### config.mk
export PLATFORM = ihp-sg13g2
export DESIGN_NAME = onchip_mem_bist_master
export DESIGN_NICKNAME = d
export VERILOG_FILES = /design/src/rtl/onchip_mem_bist_master.sv
export SDC_FILE = /design/constraint.sdc
export NUM_CORES = 1
export LEC_CHECK = 0
export BUFFER_PORTS_ARGS = -buffer_cell sg13g2_buf_2
export CAP_MARGIN = 25
export CORE_MARGIN = 30
export CORE_UTILIZATION = 55
export CTS_BUF_LIST = sg13g2_buf_16
export CTS_CLUSTER_SIZE = 4
export DETAILED_ROUTE_END_ITERATION = 10
export GPL_TIMING_DRIVEN = 0
export PLACE_DENSITY_LB_ADDON = 0.25
export SLEW_MARGIN = 20
export SYNTH_ARGS = -nofsm -noshare
export SYNTH_HDL_FRONTEND = slang
export SYNTH_SLANG_ARGS = --single-unit
### constraint.sdc
create_clock -name clk -period 2.15 [get_ports clk]
set_input_delay 0.3225 -clock clk [delete_from_list [all_inputs] [get_ports clk]]
set_output_delay 0.3225 -clock clk [all_outputs]
set_load 0.05 [all_outputs]
### src/rtl/onchip_mem_bist_master.sv
// Memory self-test master for the single-port on-chip RAM (Avalon-MM s1 port).
// A start pulse runs two passes over a word window:
//   1. write a 32-bit Galois LFSR sequence;
//   2. read the window back and compare each word against the regenerated sequence.
// The test reports pass/fail, a saturating mismatch count and the first failing address.
module onchip_mem_bist_master #(
  parameter int          ADDR_W = 14,
  parameter int          DATA_W = 32,
  parameter int          DEPTH  = 10240,
  parameter logic [31:0] POLY   = 32'h04C11DB7
) (
  input  logic              clk,
  input  logic              reset_n,
  input  logic              start,
  input  logic              abort,
  input  logic [ADDR_W-1:0] base_addr,
  input  logic [ADDR_W-1:0] word_count,
  input  logic [31:0]       seed,
  output logic              busy,
  output logic              done,
  output logic              pass,
  output logic [15:0]       err_count,
  output logic [ADDR_W-1:0] first_err_addr,
  output logic [ADDR_W-1:0] address,
  output logic [3:0]        byteenable,
  output logic              chipselect,
  output logic              write,
  output logic [DATA_W-1:0] writedata,
  input  logic [DATA_W-1:0] readdata
);

  typedef enum logic [2:0] {IDLE, WRITE, READ, DRAIN, DONE} state_t;

  state_t              state;
  logic [31:0]         lfsr;
  logic [31:0]         seed_q;
  logic [ADDR_W-1:0]   base_q;
  logic [ADDR_W-1:0]   count_q;
  logic [ADDR_W-1:0]   cnt;
  logic                err_seen;

  // Compare pipeline: p0 travels with the read on the bus, p1 lines up with readdata.
  logic                vld_p0;
  logic [DATA_W-1:0]   exp_p0;
  logic                vld_p1;
  logic [DATA_W-1:0]   exp_p1;
  logic [ADDR_W-1:0]   addr_p1;

  logic [15:0]         err_next;
  logic [ADDR_W-1:0]   first_next;
  logic                seen_next;
  logic [31:0]         seed_eff;

  function automatic logic [31:0] lfsr_step(input logic [31:0] l);
    return {l[30:0], 1'b0} ^ (l[31] ? POLY : 32'h0);
  endfunction

  function automatic logic [ADDR_W-1:0] addr_inc(input logic [ADDR_W-1:0] a);
    return (a == ADDR_W'(DEPTH - 1)) ? '0 : a + 1'b1;
  endfunction

  function automatic logic [15:0] sat_inc(input logic [15:0] c);
    return (c == 16'hFFFF) ? c : c + 16'd1;
  endfunction

  // An all-zero seed would lock the LFSR, so it is replaced by 1.
  assign seed_eff = (seed == 32'h0) ? 32'h1 : seed;

  // Result of comparing the returning read word against the delayed expected value.
  always_comb begin
    err_next   = err_count;
    first_next = first_err_addr;
    seen_next  = err_seen;
    if (vld_p1 && (readdata != exp_p1)) begin
      err_next = sat_inc(err_count);
      if (!err_seen) begin
        first_next = addr_p1;
        seen_next  = 1'b1;
      end
    end
  end

  // Test sequencer with registered bus and status outputs.
  always_ff @(posedge clk or negedge reset_n) begin
    if (!reset_n) begin
      state          <= IDLE;
      lfsr           <= '0;
      seed_q         <= '0;
      base_q         <= '0;
      count_q        <= '0;
      cnt            <= '0;
      err_seen       <= 1'b0;
      vld_p0         <= 1'b0;
      exp_p0         <= '0;
      vld_p1         <= 1'b0;
      exp_p1         <= '0;
      addr_p1        <= '0;
      busy           <= 1'b0;
      done           <= 1'b0;
      pass           <= 1'b0;
      err_count      <= '0;
      first_err_addr <= '0;
      address        <= '0;
      byteenable     <= '0;
      chipselect     <= 1'b0;
      write          <= 1'b0;
      writedata      <= '0;
    end else begin
      // stage p0 -> p1: the read issued last cycle now has its data on readdata
      vld_p1  <= vld_p0;
      exp_p1  <= exp_p0;
      addr_p1 <= address;

      case (state)
        IDLE, DONE: begin
          if (start && !abort) begin
            err_count      <= '0;
            first_err_addr <= '0;
            err_seen       <= 1'b0;
            if (word_count != '0) begin
              state      <= WRITE;
              busy       <= 1'b1;
              done       <= 1'b0;
              pass       <= 1'b0;
              base_q     <= base_addr;
              count_q    <= word_count;
              seed_q     <= seed_eff;
              chipselect <= 1'b1;
              write      <= 1'b1;
              byteenable <= 4'hF;
              address    <= base_addr;
              writedata  <= seed_eff;
              lfsr       <= lfsr_step(seed_eff);
              cnt        <= ADDR_W'(1);
            end else begin
              state <= DONE;
              done  <= 1'b1;
              pass  <= 1'b1;
            end
          end
        end

        WRITE: begin
          if (cnt == count_q) begin
            // Last write is on the bus; rewind address and pattern for the read pass.
            state   <= READ;
            write   <= 1'b0;
            address <= base_q;
            exp_p0  <= seed_q;
            vld_p0  <= 1'b1;
            lfsr    <= lfsr_step(seed_q);
            cnt     <= ADDR_W'(1);
          end else begin
            address   <= addr_inc(address);
            writedata <= lfsr;
            lfsr      <= lfsr_step(lfsr);
            cnt       <= cnt + 1'b1;
          end
        end

        READ: begin
          err_count      <= err_next;
          first_err_addr <= first_next;
          err_seen       <= seen_next;
          if (cnt == count_q) begin
            state      <= DRAIN;
            chipselect <= 1'b0;
            byteenable <= 4'h0;
            vld_p0     <= 1'b0;
          end else begin
            address <= addr_inc(address);
            exp_p0  <= lfsr;
            lfsr    <= lfsr_step(lfsr);
            cnt     <= cnt + 1'b1;
          end
        end

        DRAIN: begin
          // The final read's data is compared here; pass must include it.
          err_count      <= err_next;
          first_err_addr <= first_next;
          err_seen       <= seen_next;
          state          <= DONE;
          busy           <= 1'b0;
          done           <= 1'b1;
          pass           <= (err_next == 16'h0);
        end

        default: state <= IDLE;
      endcase

      // Abort overrides everything above and discards any compare still in flight.
      if (abort && (state == WRITE || state == READ || state == DRAIN)) begin
        state          <= IDLE;
        busy           <= 1'b0;
        done           <= 1'b0;
        pass           <= 1'b0;
        chipselect     <= 1'b0;
        write          <= 1'b0;
        byteenable     <= 4'h0;
        vld_p0         <= 1'b0;
        vld_p1         <= 1'b0;
        err_count      <= err_count;
        first_err_addr <= first_err_addr;
        err_seen       <= err_seen;
      end
    end
  end

endmodule

==> impl_metrics.ini, run 1 <==
[status]
status = finished, violations left
violations = max-fanout violations

[sta]
setup_viol = 0
max-slew-margin-rel_pct = 87.5
drv_slew = 0
fin_skew_ns = 0.00922
finalSetupTns_ns = 0
post-route-period-util_pct = 95.0
worst_pin_slew_ns = 0.314
fin_crit_ns = 2.04
hold_viol = 0
rsz0062_at_grt = no
drv_fanout = 1
fmax_mhz = 489

[synth]
netlist_instances = 1205
syn-num-nets = 1301
syn_area_per_cell_um2 = 19.9
netlist_area_um2 = 24000
synth_area_leader_cell = dfrbpq_1
yosysMostFrequentCell = dfrbpq_1
synth_top_area_share_pct = 55.3
yosys-top-cells-count = dfrbpq_1 (271), mux2_1 (141), a21oi_1 (111), nor2_1 (84), o21ai_1 (79)
synth_ff_type = dfrbpq_1
postSynthRegisterBits = 271
ys_seq_area_share_pct = 55.3
yosysWarnings = 1
ys_top_cells_by_area = dfrbpq_1 (55%), mux2_1 (11%), xor2_1 (4.4%), a21oi_1 (4.2%), o21ai_1 (3.0%)
synth_cell_types = 34

[setup_path]
crit_path_end_kind = flop
critPathRequiredTime_ns = 2.33
path_class = reg2reg
reg2reg_depth = 15
path_max_fanout = 8
worst-path-stages = 15
reg2reg_slack_ns = 0.11
startpoint_type = flop
crit_path_frequent_cell = buf_2
cp_slowest_cell = nand4_1
r2r_start = cnt[0]
cp_cell_sequence = buf_8, buf_2, xor2_1, nor4_2, nand4_1, buf_4, buf_4, a21oi_1, buf_4, buf_2, buf_2, buf_2, nor2b_1, o21ai_1, o21ai_1
r2r-end = address[9]
cp_top_family = buffers and inverters
slowest_delay_ns = 0.19
cp_num_buf_inv = 8
cp.arrival_ns = 2.23

[clock_network]
htreeDepth = 4
clk_pin_slew_ns = 0.02
cts_tree = built
insertion_delay_ns = 0.31
ctsRootBufferMaster = buf_16
cts.sinks = 271
cts_hold_buf = 0
cts_buffer_depth = 3
numCtsBuffers = 85

[worst_hold_path]
hold_depth = 0
holdPathEnd = exp_p1[26]
hold_start = exp_p0[26]
hp-class = reg2reg

[global_route]
grt_max_degree = 17
overflow = 0
antenna_found_initial = 0
grt_pass1_vias = 10898
grt_first_pass_wirelength_mm = 85.1
track_usage_pct = 10.4

[drt]
wl_mm = 58.4
drc = 0
dr_wl_metal4_mm = 3.10
drt_iter0_drc = 700
wl_per_cell_um = 36.5
wl_metal3_mm = 26.2
vias = 10851
drt-metal2-wl_mm = 29.1
ant_nets = 0
first_pass_iters = 4
via_per_inst = 6.78

[job]
maxCapViolations = 0

[power_and_ir_drop]
power_density_nw_per_um2 = 868
peakVddDrop_mv = 16.4
leakagePower_nw = 1080

[final_layout]
areaGrowthSynthToFinish_pct = 29.2
nFillCells = 1775
n_antenna_cell = 0
design_area_um2 = 31000
fin_nets = 1685
post_route_cells_drive_above_1_share_pct = 24.2

[floorplanning]
dieWidth_um = 269
core.rowCount = 55
io_pins = 181
die_area_um2 = 72300
fp.coreArea_um2 = 43300
start_util_pct = 55.4
die_y_um = 269
tapCellCount = 0

[placed_design]
dpl.hpwl_mm = 44.1
postPlaceCellArea_um2 = 26500
portBuffers = 178
gp_congestion = 0.535
[power breakdown]
part           switching, W  internal [W]  total (W)
clock network       0.00219       0.00652    0.00870
registers          0.000968       0.00987     0.0108
logic               0.00418       0.00317    0.00735
total               0.00733        0.0196     0.0269
[layout by cell type, fill, tap and decap left out, drive strengths merged]
cell type	n
and3	5
or3	1
buf	499
nand4	13
inv	18
and4	10
xnor2	15
a21oi	112
dfrbpq	271
nor2	88
o21ai	79
nand2	29
nor2b	68
a221oi	40
nand3	16
and2	22
nor4	28
nand3b	1
a22oi	19
nand2b	7
a21o	14
nor3	27
xor2	72
mux2	141
or2	5
[registers in the layout, summed over array words and instances (netlist names), 3 cells and up]
register        cells
exp_p1             32
address            14
state               3
writedata          32
seed_q             32
lfsr               32
cnt                14
first_err_addr     14
exp_p0             32
base_q             14
addr_p1            14
count_q            14
err_count          16
[worst reg2reg max path: stages (launching register included)]
cell	delay (ns)
dfrbpq_1	0.18
buf_8	0.08
buf_2	0.11
xor2_1	0.12
nor4_2	0.12
nand4_1	0.19
buf_4	0.13
buf_4	0.10
a21oi_1	0.08
buf_4	0.11
buf_2	0.14
buf_2	0.14
buf_2	0.18
nor2b_1	0.06
o21ai_1	0.09
o21ai_1	0.07
[repair_timing]
item / in CTS / in global routing
setup buffers: 1 / 1
gates resized for setup: 23 / 14
pin swaps: 2 / 2
endpoints found under the setup margin: 77 / 115
[cells by family (layout without fill, tap and decap cells)]
family / Yosys count / in the layout / synth area share, %
AOI/OAI and AO/OA: 264 / 264 / 11.3
xor gates and xnor gates: 87 / 87 / 5.26
buffers and inverters: 122 / 517 / 5.34
DFF: 271 / 271 / 55.3
muxes: 141 / 141 / 10.7
and+or+nand+nor: 320 / 320 / 12.1
[metrics by stage]
step / hold slack, ns / std cells / worst slack (ns) / power, W / utilization [%]
5_1_grt: 0.160 / 1600 / 0.0138 / 0.0278 / 71.6
6_report: 0.201 / 1600 / 0.107 / 0.0269 / 71.6
2_1_floorplan: 0.194 / 1205 / 0.608 / 0.0155 / -
4_1_cts: 0.173 / 1599 / 0.00781 / 0.0268 / 71.4
3_5_place_dp: 0.199 / 1500 / -0.229 / 0.0180 / 61.1
3_3_place_gp: 0.199 / 1383 / -1.71 / 0.0175 / 59.1
[layout make-up]
class	count	area [um2]	area share, %
Buffer	105	1190	3.83
Clock buffer	97	4400	14.2
Clock inverter	1	5.44	0.0176
Inverter	17	92.5	0.299
Multi-Input combinational cell	812	9460	30.5
Sequential cell	271	13300	42.8
Timing Repair Buffer	297	2560	8.27
[how the worst max path moves through the flow]
stage                            start                 end  slack (ns)
after detailed placement        cnt[0]            lfsr[14]       -0.23
after CTS                       cnt[0]            lfsr[23]       0.008
after global routing            cnt[0]          address[5]        0.01
after floorplan           readdata[21]  first_err_addr[10]        0.61
after global placement         reset_n          exp_p1[17]       -1.71
final                           cnt[0]          address[9]        0.11
[routing by layer]
layer   up-vias  global-route usage (%)  part of all wire [%]
Metal1     5264                       -                     -
Metal2     5116                    25.5                    50
Metal3      457                    16.5                    45
Metal4       14                   0.511                   5.3
Metal5        -                       0                 0.082
No activity file was read; power rests on OpenSTA's default activity.
==> run 2: changes to the inputs <==
Settings changed: CTS_BUF_LIST sg13g2_buf_16 to not set.
==> run 2 against run 1 <==
The flow still finishes with violations (max-fanout violations). Critical path depth shrank 2. Routed wire length is essentially flat. Register-to-register slack is essentially flat. Cell count is the same. Highest routed layer unchanged.
==> impl_metrics.ini, run 2 (synthesis gave the netlist of run 1 again) <==
[setup_path]
slowest_delay_ns = 0.20
path_max_fanout = 8
cp.arrival_ns = 2.31
path_class = reg2reg
cp_cell_sequence = buf_2, buf_1, nor2_1, and2_1, buf_4, nand2_1, buf_4, buf_1, nand2_1, buf_2, buf_4, buf_2, mux2_1
startpoint_type = flop
reg2reg_slack_ns = 0.12
critPathRequiredTime_ns = 2.43
cp_slowest_cell = buf_1
crit_path_end_kind = flop

[sta]
post-route-period-util_pct = 94.6
fin_skew_ns = 0.00923
worst_hold_slack_ns = 0.132
setup_ws_ns = 0.117
hold_viol = 0
drv_fanout = 1
fin_crit_ns = 2.03
fmax_mhz = 492
setup_viol = 0
worst_pin_slew_ns = 0.311
rsz0062_at_grt = no
drv_slew = 0
max-slew-margin-rel_pct = 87.6

[power_and_ir_drop]
finalPower_w = 0.0269
power_density_nw_per_um2 = 867
peakVddDrop_mv = 16.5
leakagePower_nw = 1080

[drt]
drc = 0
vias = 10836
via_per_inst = 6.77
first_pass_iters = 4
dr_wl_metal4_mm = 3.08
drt_iter0_drc = 695
ant_nets = 0
wl_per_cell_um = 36.5
wl_mm = 58.4
highest_layer = Metal5
wl_metal3_mm = 26.2
drt-metal2-wl_mm = 29.1

[clock_network]
htreeDepth = 4
numCtsBuffers = 85
ctsRootBufferMaster = buf_8
cts_tree = built
clk_pin_slew_ns = 0.02
cts.sinks = 271
cts_buffer_depth = 3
insertion_delay_ns = 0.40

[global_route]
grt_pass1_vias = 10901
grt_first_pass_wirelength_mm = 85.1
track_usage_pct = 10.4
antenna_found_initial = 0
overflow = 0
grt_max_degree = 17

[final_layout]
fin_nets = 1685
post_route_cells_drive_above_1_share_pct = 24.1
fin_util_pct = 71.5
areaGrowthSynthToFinish_pct = 29.0
layout_commonest_cell = dfrbpq_1
layout_common_cells = dfrbpq_1 (271), buf_2 (233), mux2_1 (141), buf_1 (128), a21oi_1 (111)
n_antenna_cell = 0
nFillCells = 1784

[floorplanning]
core.rowCount = 55
fp.coreArea_um2 = 43300
tapCellCount = 0
die_area_um2 = 72300
die_y_um = 269
start_util_pct = 55.4
dieWidth_um = 269
io_pins = 181

[placed_design]
dp_slack_ns = -0.229
dpl.hpwl_mm = 44.1
gp_congestion = 0.535
portBuffers = 178

[worst_hold_path]
hp-class = in2reg

[status]
status = finished, violations left
violations = max-fanout violations

[job]
maxCapViolations = 0
==> run 2: area by class of cell <==
class	count	area, um2	share of cell area [%]
plain buffers	105	1190	3.84
clock buffers	97	4380	14.1
clock inverters	1	5.44	0.0176
inverters	17	92.5	0.299
multi-input cells	812	9450	30.5
flip-flops and latches	271	13300	42.9
repair buffers	297	2560	8.28
==> run 2: worst max-delay path, delay by kind of cell (launching register included) <==
family	cells	cell delay [ns]
flip-flops	1	0.16
buffers and inverters	8	1.11
multiplexers	1	0.19
AND/OR/NAND/NOR	4	0.45
==> run 2: report_power, final <==
group | internal [W] | switching, W | total [W]
Combinational | 0.00317 | 0.00417 | 0.00734
Clock | 0.00648 | 0.00219 | 0.00868
Sequential | 0.00987 | 0.000968 | 0.0108
Total | 0.0195 | 0.00733 | 0.0269
==> run 2: metrics by stage <==
stage	setup TNS, ns	instances	instance area (um2)
detailed placement	-20.23	1500	26500
global route	0	1600	31000
global placement	-428.99	1383	25600
floorplan	0	1205	24000
CTS	0	1599	30900
finish	0	1600	31000
==> run 2: routing by layer <==
metal / vias up / GRT usage (%)
Metal1: 5263 / -
Metal2: 5129 / 25.5
Metal3: 436 / 16.4
Metal4: 8 / 0.511
Metal5: - / 0
==> run 2: repair_timing <==
item | in CTS | in global routing
hold buffers | 0 | 0
setup buffers | 1 | 1
pin swaps | 2 | 2
setup endpoints to repair | 77 | 112
resized for setup | 23 | 12
endpoints found under the hold margin | 0 | 0
==> run 2: path summary, 6_finish.rpt <==
path | endpoint | from | cells after the start
worst max-delay path | writedata[8] | state[0] | 13
worst min-delay path | count_q[1] | word_count[1] | 2
worst max register to register | writedata[8] | state[0] | 13
worst min register to register | exp_p1[26] | exp_p0[26] | 0
max in group asynchronous | exp_p1[10] | reset_n | 5
min in group asynchronous | exp_p1[17] | reset_n | 3
==> run 3: changes to the inputs <==
Settings changed: ABC_AREA set to 1, CORE_ASPECT_RATIO set to 1.4, SKIP_CTS_REPAIR_TIMING set to 1.
==> run 3 against run 2 <==
The flow still finishes with violations (max-fanout violations). Synthesized cell count up 15%. Cell count rose by 12%. Maximum frequency is 1.4% higher. Via count increased by 8.6%. Clock skew hardly changed. Global-route usage increased by 0.45 points. Combinational power increased by 3.1%. Synthesized area shrank 1.7%. Flip-flop and latch count is the same. Sequential power barely moved. Largest cell class unchanged. Worst setup slack better by 0.028 ns. Die area down 0.85%.
==> impl_metrics.ini, run 3 <==
[status]
status = finished, violations left
violations = max-fanout violations

[floorplanning]
start_util_pct = 55.8
die_area_um2 = 71700
die_y_um = 305
dieWidth_um = 235
core.rowCount = 64
fp.coreArea_um2 = 42300
tapCellCount = 0
io_pins = 181

[drt]
first_pass_iters = 5
via_per_inst = 6.57
wl_metal3_mm = 24.6
dr_wl_metal4_mm = 4.56
drc = 0
drt-metal2-wl_mm = 30.8
wl_mm = 60.0
ant_nets = 0
drt_iter0_drc = 913
wl_per_cell_um = 33.5
vias = 11769

[global_route]
track_usage_pct = 10.8
overflow = 0
grt_pass1_vias = 11561
antenna_found_initial = 0
grt_max_degree = 17
grt_first_pass_wirelength_mm = 87.8

[setup_path]
path_max_fanout = 8
crit_path_end_kind = flop
critPathRequiredTime_ns = 2.41
startpoint_type = flop
cp.arrival_ns = 2.26
path_class = reg2reg

[sta]
post-route-period-util_pct = 93.2
hold_viol = 0
setup_viol = 0
worst_hold_slack_ns = 0.127
fin_crit_ns = 2.00
fmax_mhz = 499
setup_ws_ns = 0.145
worst_pin_slew_ns = 0.386
fin_skew_ns = 0.00900
drv_fanout = 1
max-slew-margin-rel_pct = 84.6
drv_slew = 0

[synth]
postSynthRegisterBits = 271
synth_area_leader_cell = dfrbpq_1
ys_seq_area_share_pct = 56.3
synth_ff_type = dfrbpq_1
ys_top_cells_by_area = dfrbpq_1 (56%), o21ai_1 (5.4%), nand2_1 (5.2%), a21oi_1 (4.1%), a22oi_1 (3.8%)
yosysWarnings = 1
netlist_instances = 1388
syn_area_per_cell_um2 = 17.0
yosysMostFrequentCell = dfrbpq_1
synth_top_area_share_pct = 56.3
syn-num-nets = 1484
synth_cell_types = 31
netlist_area_um2 = 23600
yosys-top-cells-count = dfrbpq_1 (271), nand2_1 (169), o21ai_1 (141), inv_1 (126), nor2_1 (122)

[placed_design]
dp_slack_ns = -0.366
portBuffers = 179
gp_congestion = 0.530
dpl.hpwl_mm = 45.9

[clock_network]
insertion_delay_ns = 0.40
ctsRootBufferMaster = buf_8
cts_tree = built
cts.sinks = 271
clk_pin_slew_ns = 0.02
numCtsBuffers = 85
htreeDepth = 4
cts_buffer_depth = 3

[final_layout]
fin_nets = 1875
fin_util_pct = 72.4
layout_common_cells = dfrbpq_1 (270), buf_2 (208), buf_1 (165), nand2_1 (163), o21ai_1 (141)
post_route_cells_drive_above_1_share_pct = 21.2
areaGrowthSynthToFinish_pct = 29.8
n_antenna_cell = 0
layout_commonest_cell = dfrbpq_1

[power_and_ir_drop]
power_density_nw_per_um2 = 891
leakagePower_nw = 1000
peakVddDrop_mv = 14.8

[job]
maxCapViolations = 0

[worst_hold_path]
hp-class = in2reg
## run 3: cell count changes after synthesis, sizes merged, moves of 30 or more
cell / before / now
a221oi: 40 / 10
o21ai: 79 / 141
nor2b: 68 / 16
nand2: 29 / 184
inv: 17 / 139
a22oi: 19 / 82
nor2: 88 / 139
mux2: 141 / 46
xor2: 72 / 42
## run 3: cell type report
class / count / area [um2]
clock buffers: 97 / 4380
fillers: 1808 / 11700
clock inverters: 1 / 5.44
inverters: 139 / 784
multi-input cells: 897 / 8900
flip-flops and latches: 271 / 13300
repair buffers: 304 / 2610
plain buffers: 81 / 659
## run 3: report_power, final
part / internal [W] / switching, W
registers: 0.0101 / 0.000976
clock network: 0.00649 / 0.00220
logic: 0.00263 / 0.00494
total: 0.0192 / 0.00811
## run 3: routing by layer
metal   part of all wire [%]  global-route usage (%)
Metal2                    51                    28.4
Metal3                    41                    15.7
Metal4                   7.6                   0.494
Metal5                 0.070                       0
## run 3: worst paths after layout
check | slack, ns | end | from | cells past startpoint
min in group asynchronous | 0.50 | writedata[15] | reset_n | 3
max | 0.15 | exp_p0[26] | cnt[10] | 14
min reg2reg | 0.20 | exp_p1[18] | exp_p0[18] | 0
max in group asynchronous | 0.81 | address[6] | reset_n | 7
max reg2reg | 0.15 | exp_p0[26] | cnt[10] | 14
min | 0.13 | count_q[8] | word_count[8] | 3
## run 3: logic make-up after synthesis
logic type / Yosys count / synth area share (%)
AO/OA/AOI/OAI: 350 / 14.5
XOR/XNOR: 82 / 5.05
buffers and inverters: 220 / 6.12
flip-flops: 271 / 56.3
multiplexers: 46 / 3.54
AND/OR/NAND/NOR: 419 / 14.5
## run 3: per-stage QoR
step / power, W / instances / area (um2) / setup TNS [ns]
2_1_floorplan: 0.0155 / 1388 / 23600 / 0
3_3_place_gp: 0.0178 / 1567 / 25200 / -431.85
3_5_place_dp: 0.0183 / 1686 / 26100 / -10.66
4_1_cts: 0.0271 / 1784 / 30400 / -3.80
5_1_grt: 0.0283 / 1790 / 30600 / -0.0283
6_report: 0.0273 / 1790 / 30600 / 0
## run 3: worst max-delay path: stages (launching register included)
cell      delay (ns)
dfrbpq_1        0.20
xor2_1          0.11
nor4_1          0.16
nand4_1         0.17
nor3_2          0.21
buf_2           0.16
nor2_2          0.07
nor2_2          0.07
and2_1          0.10
buf_4           0.10
buf_4           0.13
buf_4           0.11
buf_2           0.13
nor2_1          0.05
a21oi_1         0.09
